`config.mk`:
```
export PLATFORM = asap7
export DESIGN_NAME = mc_ctrl
export DESIGN_NICKNAME = d
export VERILOG_FILES = /design/src/rtl/mc_ctrl.sv
export SDC_FILE = /design/constraint.sdc
export NUM_CORES = 1
export LEC_CHECK = 0
export BUFFER_PORTS_ARGS = -buffer_cell BUFx2_ASAP7_75t_R
export CORE_AREA = 2 2 8.4 11.1
export CORNER = TC
export CTS_BUF_LIST = BUFx8_ASAP7_75t_R
export DETAILED_ROUTE_END_ITERATION = 10
export DIE_AREA = 0 0 10.4 13.1
export PLACE_DENSITY = 0.87
export SKIP_CTS_REPAIR_TIMING = 1
export SLEW_MARGIN = 5
export SYNTH_ARGS = -nofsm -noshare
export SYNTH_HDL_FRONTEND = slang
export SYNTH_SLANG_ARGS = --single-unit
```
`constraint.sdc`:
```
# times in ps, capacitances in fF
create_clock -name clk -period 540 [get_ports clk]
set_input_delay 54 -clock clk [delete_from_list [all_inputs] [get_ports clk]]
set_output_delay 54 -clock clk [all_outputs]
set_load 2 [all_outputs]
```
`src/rtl/mc_ctrl.sv`:
```
// Multi-cycle MIPS-subset control FSM: decodes instr per state into combinational datapath controls.
// Optional macro MC_CTRL_MEM_HANDSHAKE_EN makes MEM wait for mem_ack; otherwise MEM lasts one cycle.
module mc_ctrl (
    input  logic        clk,
    input  logic        rst,
    input  logic [31:0] instr,
    input  logic        zero,
    input  logic        mem_ack,
    output logic        ir_wr,
    output logic        pc_wr,
    output logic [1:0]  npc_sel,
    output logic        j_sel,
    output logic        reg_wr,
    output logic [1:0]  reg_dst,
    output logic        alu_src,
    output logic [2:0]  alu_op,
    output logic [1:0]  ext_op,
    output logic [1:0]  mem_to_reg,
    output logic        mem_req,
    output logic        mem_wr,
    output logic [2:0]  state,
    output logic        illegal,
    output logic [31:0] instret
);

    typedef enum logic [2:0] {
        FETCH  = 3'd0,
        DECODE = 3'd1,
        EXEC   = 3'd2,
        MEM    = 3'd3,
        WB     = 3'd4
    } state_t;

    localparam logic [2:0] ALU_ADD = 3'b000;
    localparam logic [2:0] ALU_SUB = 3'b001;
    localparam logic [2:0] ALU_OR  = 3'b010;
    localparam logic [2:0] ALU_LUI = 3'b011;

    state_t cur;
    logic [5:0] op;
    logic [5:0] funct;
    logic is_addu, is_subu, is_jr, is_ori, is_lui, is_lw, is_sw, is_beq, is_j, is_jal;
    logic alu_cls, mem_cls, jump_cls, known;
    logic mem_done;
    logic unused_inputs;

    assign op    = instr[31:26];
    assign funct = instr[5:0];

    assign is_addu = (op == 6'h00) && (funct == 6'h21);
    assign is_subu = (op == 6'h00) && (funct == 6'h23);
    assign is_jr   = (op == 6'h00) && (funct == 6'h08);
    assign is_ori  = (op == 6'h0D);
    assign is_lui  = (op == 6'h0F);
    assign is_lw   = (op == 6'h23);
    assign is_sw   = (op == 6'h2B);
    assign is_beq  = (op == 6'h04);
    assign is_j    = (op == 6'h02);
    assign is_jal  = (op == 6'h03);

    assign alu_cls  = is_addu | is_subu | is_ori | is_lui;
    assign mem_cls  = is_lw | is_sw;
    assign jump_cls = is_j | is_jal | is_jr;
    assign known    = alu_cls | mem_cls | jump_cls | is_beq;

`ifdef MC_CTRL_MEM_HANDSHAKE_EN
    assign mem_done = mem_ack;
`else
    assign mem_done = 1'b1;
`endif

    // zero is consumed by the fetch unit; the middle instruction fields feed the datapath only
    assign unused_inputs = ^{zero, mem_ack, instr[25:6]};

    assign state = cur;

    always_ff @(posedge clk or posedge rst) begin
        if (rst) begin
            cur <= FETCH;
        end else begin
            case (cur)
                FETCH:   cur <= DECODE;
                DECODE:  cur <= (alu_cls || mem_cls || is_beq) ? EXEC : FETCH;
                EXEC:    cur <= alu_cls ? WB : (mem_cls ? MEM : FETCH);
                MEM:     if (mem_done) cur <= is_lw ? WB : FETCH;
                WB:      cur <= FETCH;
                default: cur <= FETCH;
            endcase
        end
    end

    // Every instruction (including illegal skips) raises pc_wr exactly once, so this counts retirements
    always_ff @(posedge clk or posedge rst) begin
        if (rst) begin
            instret <= 32'd0;
        end else if (pc_wr) begin
            instret <= instret + 32'd1;
        end
    end

    always_comb begin
        ir_wr      = 1'b0;
        pc_wr      = 1'b0;
        npc_sel    = 2'b00;
        j_sel      = 1'b0;
        reg_wr     = 1'b0;
        reg_dst    = 2'b00;
        alu_src    = 1'b0;
        alu_op     = ALU_ADD;
        ext_op     = 2'b00;
        mem_to_reg = 2'b00;
        mem_req    = 1'b0;
        mem_wr     = 1'b0;
        illegal    = 1'b0;

        // ALU and address operands are held from EXEC through write-back so results stay stable
        if (alu_cls && (cur == EXEC || cur == WB)) begin
            alu_src = is_ori | is_lui;
            ext_op  = is_lui ? 2'b10 : 2'b00;
            if (is_subu)     alu_op = ALU_SUB;
            else if (is_ori) alu_op = ALU_OR;
            else if (is_lui) alu_op = ALU_LUI;
            else             alu_op = ALU_ADD;
        end
        if (mem_cls && (cur == EXEC || cur == MEM || cur == WB)) begin
            alu_src = 1'b1;
            ext_op  = 2'b01;
            alu_op  = ALU_ADD;
        end

        case (cur)
            FETCH: ir_wr = 1'b1;
            DECODE: begin
                if (jump_cls) begin
                    pc_wr   = 1'b1;
                    j_sel   = is_j | is_jal;
                    npc_sel = is_jr ? 2'b11 : 2'b00;
                    if (is_jal) begin
                        reg_wr     = 1'b1;
                        reg_dst    = 2'b10;
                        mem_to_reg = 2'b10;
                    end
                end else if (!known) begin
                    illegal = 1'b1;
                    pc_wr   = 1'b1;
                end
            end
            EXEC: begin
                if (is_beq) begin
                    alu_op  = ALU_SUB;
                    pc_wr   = 1'b1;
                    npc_sel = 2'b10;
                end
            end
            MEM: begin
                mem_req = 1'b1;
                if (is_sw && mem_done) begin
                    mem_wr = 1'b1;
                    pc_wr  = 1'b1;
                end
            end
            WB: begin
                pc_wr  = 1'b1;
                reg_wr = 1'b1;
                if (is_lw) begin
                    mem_to_reg = 2'b01;
                end else begin
                    reg_dst = (op == 6'h00) ? 2'b01 : 2'b00;
                end
            end
            default: ;
        endcase
    end

endmodule

```
# Yosys cells after proc, flatten, opt, wreduce, memory -nomap -nowiden
# Index checks and enable logic that the tools add are counted.
dict set report totals {
  regBits 35
  in_bits 36
  out_inout_bits 54
}
dict set report op_classes {
  addsub 1
  eq_ne 14
  muxes 43
  bitwise 10
  reduce_logical 12
}
# cell count
set op_table {}
lappend op_table {{$add 32x1->32 const B} 1}
lappend op_table {{$mux 2} 14}
lappend op_table {{$eq 6x6->1 const B} 4}
lappend op_table {{$eq 6x4->1 const B} 3}
lappend op_table {{$mux 1} 18}
lappend op_table {{$mux 3} 5}
lappend op_table {{$eq 6x2->1 const B} 2}
lappend op_table {{$pmux 2 s2} 3}
lappend op_table {{$pmux 3 s4} 1}
lappend op_table {{$or 1x1->1} 10}
lappend op_table {{$eq 3x2->1 const B} 2}
lappend op_table {{$eq 6x3->1 const B} 1}
lappend op_table {{$logic_not 6->1} 1}
lappend op_table {{$logic_and 1x1->1} 5}
lappend op_table {{$logic_or 1x1->1} 5}
lappend op_table {{$pmux 1 s4} 1}
lappend op_table {{$eq 3x1->1 const B} 1}
lappend op_table {{$eq 3x3->1 const B} 1}
lappend op_table {{$logic_not 3->1} 1}
lappend op_table {{$pmux 1 s2} 1}

# Longest topological paths before layout
# Gate-level depths: netlist of the first run.
dict set report depth {
  depth_word 11
  ltp_mapped 7
  depth_no_buf 6
}

# Worst setup path after synthesis of the first run
# No wires, ideal clock.
dict set report synth_timing {
  path_type {reg-to-reg}
  startpoint {reg instret[1]}
  endpoint {reg instret[31]}
  setup_ps 26.2
  arrival_time_ps 307.2
  required_time_ps 513.8
  setup_slack_ps 206.7
  path_stages_with_launch 7
  path_buffers 1
  path_cell_list {DFFASRHQNx1 OR5x1 OR4x1 BUFx2 OR3x1 OR4x1 XNOR2x1}
}
dict set report synth_between {
  elab_chain_len 1
}
# element line
set synth_rtl {}
lappend synth_rtl {{from (decl)} 23} ;# output logic [31:0] instret
lappend synth_rtl {{from (signal assigned)} 97} ;# instret <= instret + 32'd1;
lappend synth_rtl {{$add 32x1->32} 97}
# Every way passes these cells.
# A chain may end at the register's enable or synchronous reset.

# Worst setup path in the final report of the first run
dict set report layout_timing {
  startpoint {reg cur[1] (netlist: state[1])}
  endpoint {out pc_wr}
}
dict set report layout_between {
  elab_chain_len 2
}
# element line
set layout_rtl {}
lappend layout_rtl {{from (decl)} 39} ;# state_t cur;
lappend layout_rtl {{from (signal assigned)} 83} ;# DECODE: cur <= (alu_cls || mem_cls || is_beq) ? EXEC : FETCH;
lappend layout_rtl {{from (signal assigned)} 84} ;# EXEC: cur <= alu_cls ? WB : (mem_cls ? MEM : FETCH);
lappend layout_rtl {{from (signal assigned)} 85} ;# MEM: if (mem_done) cur <= is_lw ? WB : FETCH;
lappend layout_rtl {{$eq 3x3->1 (tied with other cells)} 131} ;# case (cur)
lappend layout_rtl {{$pmux 1 s4 (*)} 131}
lappend layout_rtl {{to (decl)} 10} ;# output logic pc_wr,
# Every way passes the cells marked *; elsewhere a longest branch is shown, timed or not.

==> results of run 1 <==
-- logic make-up (layout without fill, tap and decap cells) --
kind of cell              count (synthesis)  after routing  share of synthesized area (%)
and+or+nand+nor                          87             87                          27.84
buffers and inverters                    54            122                          8.665
DFF                                      35             35                          43.09
xor gates and xnor gates                 29             29                          15.91
AOI/OAI and AO/OA                        12             12                          4.214
other                                     2             36                         0.2841
-- layout make-up --
type | count | area [sq um] | area share [%]
timing repair buffer | 67 | 4.899 | 12.32
inverter | 47 | 2.056 | 5.171
sequential | 35 | 13.27 | 33.37
tie | 36 | 1.575 | 3.960
multi-input combinational | 128 | 14.77 | 37.15
tap | 66 | 1.925 | 4.840
clock buffer | 7 | 1.225 | 3.080
clock inverter | 1 | 0.04374 | 0.1100
-- stage by stage --
step / instance area [sq um] / hold WS, ps / total power [uW]
4_1_cts: 39.76 / 45.49 / 322.2
2_1_floorplan: 32.28 / 71.99 / 218.9
6_report: 39.76 / 40.87 / 320.1
5_1_grt: 39.76 / 44.81 / 332.4
3_5_place_dp: 38.49 / 66.06 / 252.7
3_3_place_gp: 38.49 / 65.84 / 250.3
-- sequential cells by signal (all words and copies together) (netlist names) --
signal   count
instret     32
state        3
-- path summary, 6_finish.rpt --
kind	start	end	slack [ps]
setup reg to reg	instret[1]$_DFFE_PP0P_	instret[29]$_DFFE_PP0P_	156
setup / recovery	state[1]$_DFF_PP0_	pc_wr	120
min in group clk	instr[29]	state[2]$_DFF_PP0_	62
max in group asynchronous	rst	instret[23]$_DFFE_PP0P_	467
hold / removal	rst	instret[0]$_DFFE_PP0P_	41
hold reg to reg	instret[31]$_DFFE_PP0P_	instret[31]$_DFFE_PP0P_	66
-- placed cells by master (no fill, tap or decap) --
master	synthesis	routed
BUFx2	4	66
XNOR2x1	17	17
XNOR2x2	12	12
DFFASRHQNx1	35	35
AO21x1	1	1
TIELOx1	1	1
OR4x1	13	13
BUFx8	0	7
INVx1	47	48
BUFx3	2	1
OA211x2	2	2
OAI21x1	4	4
AND2x2	9	9
OR3x1	20	20
NOR2x1	5	5
OR2x2	4	4
NAND3x1	1	1
AND5x1	4	4
TIEHIx1	1	35
OR5x1	14	14
AND3x1	13	13
NOR3x1	2	2
AND4x1	2	2
OA21x2	5	5
-- where the power goes --
part	switching [uW]	total (uW)	leakage, uW	internal [uW]
combinational	70.1	127	0.0222	56.8
sequential	23.7	123	0.00666	99.5
clock	25.8	69.9	0.00170	44.1
total	120	320	0.0306	200
-- metal layers --
| layer | part of all wire [%] | track usage [%] |
|---|---|---|
| M2 | 30 | 10.37 |
| M3 | 49 | 13.33 |
| M4 | 16 | 4.816 |
| M5 | 4.4 | 1.996 |
| M6 | 0 | 0 |
| M7 | 0 | 0 |
-- tightest hold or removal path, cell delays in order --
cell	delay, ps
BUFx2	15
INVx1	7
BUFx3	46
==> impl_metrics.toml, run 1 <==
[setup_path]
crit_family = "compound AO/OA/AOI/OAI gates"
cp-start-kind = "flip-flop"
max_stage_delay_ps = 86
cpMaxStageDelayCell = "OA211x2"
crit_buf_inv = 3
cp.arrival_ps = 366
worstPathMaxFanout = 33
critPathKind = "reg -> out"
end_kind = "output port"
r2r.worst_path.cells = 5
cp_num_cells = 6
path_cells = "INVx1 > AND5x1 > OAI21x1 > OA211x2 > INVx1 > BUFx2"
critPathMostFrequentCell = "INVx1"
crit_required_ps = 486

[clocking]
numCtsBuffers = 5
cts.path.max_buffers = 2
cts_tree = "done"
cts-root-buf = "BUFx8"
clk_latency_ps = 47
clock_sinks = 35
path_clk_slew_ps = 14
cts-htree-levels = 2

[drt]
first_iter_violations = 46
wirelength_um = 684
wl_m3_um = 337
avgRoutedWirePerCell_um = 1.767
wl_m4_um = 108
vias_per_cell = 6.036
ant_nets = 0
wl_m2_um = 207
first_pass_iters = 3
vias = 2336
post-route-drc-count = 0

[timing]
rsz0062_at_grt = "no"
timing.final.ws_setup_ps = 119.6
period_share_pct = 77.84
max_freq_mhz = 2379
hold_viol_final = 0
fin_crit_ps = 420.4
skew_ps = 1.920
tightest_slew_ps = 122.7
slew_headroom_pct = 61.67
finalSetupViolations = 0
fin_tns_setup_ps = 0
slew_violations = 0

[global_route]
grt_use_total_pct = 6.229
grt_overflow = 0
grt_pass1_vias = 2227
grt_start_max_net_pins = 36
grt_pass1_wl_um = 1105

[placed_design]
io_buffers = 66
hpwlAfterDp_um = 553.5
place_inst = 379
gp_congestion = 0.5673
pre_cts_ws_ps = 153.0

[floorplanning]
pin_count = 90
design.die.area_sq_um = 136.2
rows = 33
chipWidth_um = 10.40
initial_core_util_pct = 54.70
die-height_um = 13.10
core_area_sq_um = 56.29

[outcome]
status = "complete, no violations"

[logic_synthesis]
synth_cell_type_count = 24
yosysTopAreaCell = "DFFASRHQNx1"
synth.avg_cell_area_sq_um = 0.1406
netlist_top_cells_area = "DFFASRHQNx1, XNOR2x1, INVx1"
synth_common_cells = "INVx1, DFFASRHQNx1, OR3x1"
yosysWarningCount = 1
synth_top_area_share_pct = 43.09
ys_async_sr_fraction_pct = 100.0
ys.flop_type = "DFFASRHQNx1"
syn_area_sq_um = 30.79
synth_seq_area_share_pct = 43.09
ys_ff_latch = 35
syn_inst = 219
synth.most_common_cell = "INVx1"

[cells_and_area]
fillers = 301
diodes = 0
syn2layout_area_growth_pct = 29.12
fin_cells = 387
layout-drive-gt1-share_pct = 33.02
postLayoutCoreUtil_pct = 70.63
nets = 356

[min_path]
hold_path_class = "in -> async"

[run]
drv_cap = 0

[power]
leakage_uw = 0.03058
power.density_nw_per_um2 = 8050
irDropWorstVdd_mv = 1.832
No activity file was read; power rests on OpenSTA's default activity.
==> run 2, diff against run 1 <==
ABC_AREA = 1   (was not set)
CORE_AREA = 2 2 10.1 13.5   (was 2 2 8.4 11.1)
DIE_AREA = 0 0 12.1 15.5   (was 0 0 10.4 13.1)
PLACE_DENSITY = 0.79   (was 0.87)
clock period = 350 ps   (was 540 ps; I/O delays follow)
==> run 2 against run 1 <==
Net effect:
- sequential power up 52%
- clock power increased by 49%
- clock-buffer cell count shrank 1
- setup slack got worse by 87 ps
- critical path depth is 1 higher
- area after synthesis increased by 46%
- hold slack got worse by 24 ps
- register-to-register slack lost 110 ps
- via count rose by 33%
- flip-flop and latch count is the same
- die area rose by 38%
- critical path type unchanged
- critical endpoint is now alu_op[0]
==> impl_metrics.toml, run 2 <==
[power]
p_sw_uw = 292.4
p_comb_share_pct = 53.7
switching_share_pct = 46.65
power.density_nw_per_um2 = 11560
leakage_uw = 0.04203
irDropWorstVdd_mv = 3.571
pwr-share-clk_pct = 16.5
p_seq_share_pct = 29.8
p_int_uw = 334.4

[min_path]
hold_path_class = "in -> async"

[logic_synthesis]
syn_inst = 338
synth.most_common_cell = "NOR2x1"
netlist_top_cells_area = "DFFASRHQNx1, NAND3x1, XOR2x2"
syn_area_sq_um = 45.11
synth_seq_area_share_pct = 29.41
synth.avg_cell_area_sq_um = 0.1335
ys_ff_latch = 35
yosysWarningCount = 1
ys_async_sr_fraction_pct = 100.0
yosysTopAreaCell = "DFFASRHQNx1"
synth_common_cells = "NOR2x1, INVx1, NAND2x1"
synth_cell_type_count = 33
ys.flop_type = "DFFASRHQNx1"
synth_top_area_share_pct = 29.41

[cells_and_area]
diodes = 0
nets = 476
max_flop_register = "instret"
layout-drive-gt1-share_pct = 31.52
final_cell_mix = "BUFx2, NOR2x1, INVx1"
fillers = 517
largest_reg_flops = 32
postLayoutCoreUtil_pct = 59.44
final_common_cell = "BUFx2"
syn2layout_area_growth_pct = 20.23

[setup_path]
cpMaxStageDelayCell = "DFFASRHQNx1"
worstPathMaxFanout = 5
max_stage_delay_ps = 78
cp.arrival_ps = 282
end_kind = "output port"
critPathKind = "reg -> out"
cp-start-kind = "flip-flop"
crit_required_ps = 315
path_cells = "INVx2 > AND3x4 > INVx1 > NAND2x1 > AND3x1 > OR3x1 > BUFx2"

[timing]
slew_violations = 0
hold_viol_final = 0
skew_ps = 2.560
slew_headroom_pct = 56.97
period_share_pct = 90.57
tightest_slew_ps = 137.7
max_freq_mhz = 3155
fin_crit_ps = 317.0
fin_tns_setup_ps = 0
rsz0062_at_grt = "no"
finalSetupViolations = 0

[drt]
post-route-drc-count = 0
vias_per_cell = 5.903
wl_m2_um = 288
vias = 3099
first_pass_iters = 4
avgRoutedWirePerCell_um = 1.752
ant_nets = 0
wl_m3_um = 480
first_iter_violations = 76
wl_m4_um = 120
wirelength_um = 920

[clocking]
clock_sinks = 35
numCtsBuffers = 5
cts.path.max_buffers = 2
cts-root-buf = "BUFx8"
clk_latency_ps = 48
cts-htree-levels = 2
cts_tree = "done"
path_clk_slew_ps = 16

[floorplanning]
chipWidth_um = 12.10
die-height_um = 15.50
initial_core_util_pct = 49.44
core_area_sq_um = 91.24
pin_count = 90
rows = 42
design.die.area_sq_um = 187.6

[placed_design]
hpwlAfterDp_um = 743.3
gp_congestion = 0.5871
io_buffers = 66

[run]
drv_cap = 0

[global_route]
grt_overflow = 0
grt_start_max_net_pins = 32
grt_use_total_pct = 6.071
grt_pass1_vias = 3073
grt_pass1_wl_um = 1495

[outcome]
status = "complete, no violations"
run 2: power by group through the flow:
stage | clock network (uW) | registers (uW) | logic [uW]
3_3_place_gp | 0 | 188 | 336
6_report | 104 | 187 | 336
3_5_place_dp | 0 | 189 | 339
4_1_cts | 105 | 187 | 341
2_1_floorplan | 0 | 184 | 291
5_1_grt | 109 | 190 | 354
run 2: cells by family after synthesis:
group	Yosys count	share of synthesized area (%)
xor+xnor	32	11.38
flops	35	29.41
compound gates	39	9.825
simple gates	167	40.82
other cells	2	0.1939
buf+inv	63	8.371
run 2: path summary, 6_finish.rpt:
kind                       cells past startpoint                     from                       to  slack (ps)
setup / recovery                               7       state[1]$_DFF_PP0_                alu_op[0]          33
hold / removal                                 2                      rst  instret[27]$_DFFE_PP0P_          17
setup reg to reg                               8       state[1]$_DFF_PP0_  instret[21]$_DFFE_PP0P_          43
hold reg to reg                                2  instret[31]$_DFFE_PP0P_  instret[31]$_DFFE_PP0P_          81
max in group asynchronous                      3                      rst  instret[12]$_DFFE_PP0P_         239
min in group clk                               3                instr[29]       state[2]$_DFF_PP0_          26
run 2: stage by stage:
step | worst slack [ps] | std cells | hold slack [ps] | cell area [sq um] | total power (uW)
6_report | 33.00 | 525 | 16.71 | 54.24 | 626.8
5_1_grt | 22.76 | 525 | 20.29 | 54.24 | 654.1
4_1_cts | 32.73 | 525 | 17.20 | 54.24 | 633.3
3_5_place_dp | 51.67 | 517 | 70.88 | 53.06 | 528.6
3_3_place_gp | 53.32 | 517 | 71.35 | 53.06 | 524.7
2_1_floorplan | 74.85 | 372 | 52.93 | 46.60 | 474.3
run 2: cell type report:
cell class / instances / area, sq um / share of cell area [%]
Multi-Input combinational cell: 238 / 27.98 / 51.59
Sequential cell: 35 / 13.27 / 24.46
Timing Repair Buffer: 72 / 5.395 / 9.946
Tap cell: 84 / 2.449 / 4.516
Inverter: 52 / 2.391 / 4.409
Tie cell: 36 / 1.575 / 2.903
Clock buffer: 6 / 1.050 / 1.935
Clock inverter: 2 / 0.1312 / 0.2419
run 2: metal layers:
| metal | track usage (%) | up-vias | part of all wire, % |
|---|---|---|---|
| M1 | - | 1221 | - |
| M2 | 10.27 | 1695 | 31 |
| M3 | 13.14 | 153 | 52 |
| M4 | 3.920 | 30 | 13 |
| M5 | 2.211 | 0 | 3.4 |
| M6 | 0 | 0 | 0 |
| M7 | 0 | - | 0 |
run 2: critical path: cells and delay by family (launching register included):
kind,cells,cell delay [ps]
buffers and inverters,3,51
flip-flops,1,78
AND/OR/NAND/NOR,4,102
==> run 3, diff against run 2 <==
PLACE_DENSITY = not set   (was 0.79)
PLACE_DENSITY_LB_ADDON = 0.15   (was not set)
==> run 3 against run 2 <==
Net effect:
- flip-flop and latch count is the same
- combinational power down 1%
- total power fell by 0.68%
- critical path type unchanged
- register-to-register slack better by 5 ps
- design area is 0.32% lower
- clock skew about the same
- sequential share of layout area increased by 0.079 points
- non-clock buffer count down 2
- largest power group unchanged
- hold slack improved by 6.4 ps
==> impl_metrics.toml, run 3 (synthesis results as in run 2) <==
[global_route]
grt_pass1_vias = 3000
grt_start_max_net_pins = 36
grt_overflow = 0
grt_pass1_wl_um = 1474
grt_use_total_pct = 5.941

[clocking]
cts_tree = "done"
path_clk_slew_ps = 16
numCtsBuffers = 5
cts-htree-levels = 2
cts-root-buf = "BUFx8"
clk_latency_ps = 48
cts.path.max_buffers = 2
clock_sinks = 35

[drt]
ant_nets = 0
wl_m2_um = 297
wirelength_um = 900
wl_m3_um = 483
wl_m4_um = 79
first_iter_violations = 69
avgRoutedWirePerCell_um = 1.721
post-route-drc-count = 0
vias = 3056
first_pass_iters = 4
vias_per_cell = 5.843

[power]
irDropWorstVdd_mv = 5.127
leakage_uw = 0.04172
report.power.total_uw = 622.6
power.density_nw_per_um2 = 11520

[cells_and_area]
largest_reg_flops = 32
diodes = 0
final_cell_mix = "BUFx2, NOR2x1, INVx1"
max_flop_register = "instret"
postLayoutCoreUtil_pct = 59.25
layout-drive-gt1-share_pct = 31.21
finalInstanceArea_sq_um = 54.06
syn2layout_area_growth_pct = 19.84
nets = 474
final_common_cell = "BUFx2"

[setup_path]
cp.arrival_ps = 279
r2r-end = "instret[27]$_DFFE_PP0P_"
r2r_start = "instret[0]$_DFFE_PP0P_"
reg2reg_slack_ps = 47
path_cells = "INVx2 > AND3x4 > INVx1 > NAND2x1 > AND4x1 > OR3x1 > BUFx2"
crit_required_ps = 315
worstPathMaxFanout = 5
r2r.worst_path.cells = 7
max_stage_delay_ps = 78
crit_family = "simple AND/OR/NAND/NOR gates"
end_kind = "output port"
cpMaxStageDelayCell = "DFFASRHQNx1"
crit_buf_inv = 3
cp-start-kind = "flip-flop"
critPathKind = "reg -> out"

[timing]
slew_violations = 0
rsz0062_at_grt = "no"
slew_headroom_pct = 65.79
period_share_pct = 89.61
hold_viol_final = 0
max_freq_mhz = 3188
tightest_slew_ps = 109.5
fin_crit_ps = 313.6
timing.final.ws_setup_ps = 36.36
fin_tns_setup_ps = 0
skew_ps = 2.541
finalSetupViolations = 0

[placed_design]
pre_cts_ws_ps = 47.12
placedInstanceArea_sq_um = 52.88
io_buffers = 66
gp_congestion = 0.5571
hpwlAfterDp_um = 716.5

[floorplanning]
pin_count = 90
rows = 42
core_area_sq_um = 91.24
initial_core_util_pct = 49.44
design.die.area_sq_um = 187.6
die-height_um = 15.50
chipWidth_um = 12.10

[min_path]
hold_path_class = "in -> async"

[run]
drv_cap = 0

[outcome]
status = "complete, no violations"
-- run 3: worst max path at each step --
stage / start / end / slack [ps] / depth (start not counted)
5_1_grt: state[1]$_DFF_PP0_ / pc_wr / 26 / 7
3_3_place_gp: instret[0]$_DFFE_PP0P_ / instret[27]$_DFFE_PP0P_ / 49 / 7
4_1_cts: state[1]$_DFF_PP0_ / alu_op[0] / 37 / 7
3_5_place_dp: instret[0]$_DFFE_PP0P_ / instret[31]$_DFFE_PP0P_ / 47 / 7
2_1_floorplan: state[1]$_DFF_PP0_ / instret[10]$_DFFE_PP0P_ / 75 / 9
6_report: state[1]$_DFF_PP0_ / alu_op[0] / 36 / 7
-- run 3: report_power, final --
group | internal (uW) | total [uW] | switching, uW
logic | 130 | 332 | 201
registers | 142 | 187 | 45.1
clock network | 59.9 | 104 | 43.8
total | 332 | 623 | 290
-- run 3: worst register-to-register path, stage by stage (launching register included) --
cell and delay [ps]:
DFFASRHQNx1 68, NOR2x1 29, NAND2x1 38, NOR2x1 43, NAND2x2 39, NOR3x1 20, XOR2x2 30, OAI21x1 13
-- run 3: per-stage QoR --
stage	std cells	hold WS [ps]
floorplan	372	52.93
global placement	515	78.03
detailed placement	515	78.23
CTS	523	24.89
global route	523	26.86
finish	523	23.08
-- run 3: metal layers --
layer / vias up / part of all wire, % / track usage (%)
M2: 1669 / 33 / 10.69
M1: 1217 / - / -
M5: 0 / 4.3 / 2.063
M3: 123 / 54 / 13.06
M4: 47 / 8.8 / 2.935
M7: - / 0 / 0
M6: 0 / 0 / 0
-- run 3: layout make-up --
| type | count | area (sq um) |
|---|---|---|
| fillers | 580 | 37.18 |
| multi-input cells | 238 | 27.98 |
| flip-flops and latches | 35 | 13.27 |
| repair buffers | 70 | 5.220 |
| well taps | 84 | 2.449 |
| inverters | 52 | 2.391 |
| tie cells | 36 | 1.575 |
| clock buffers | 6 | 1.050 |
| clock inverters | 2 | 0.1312 |
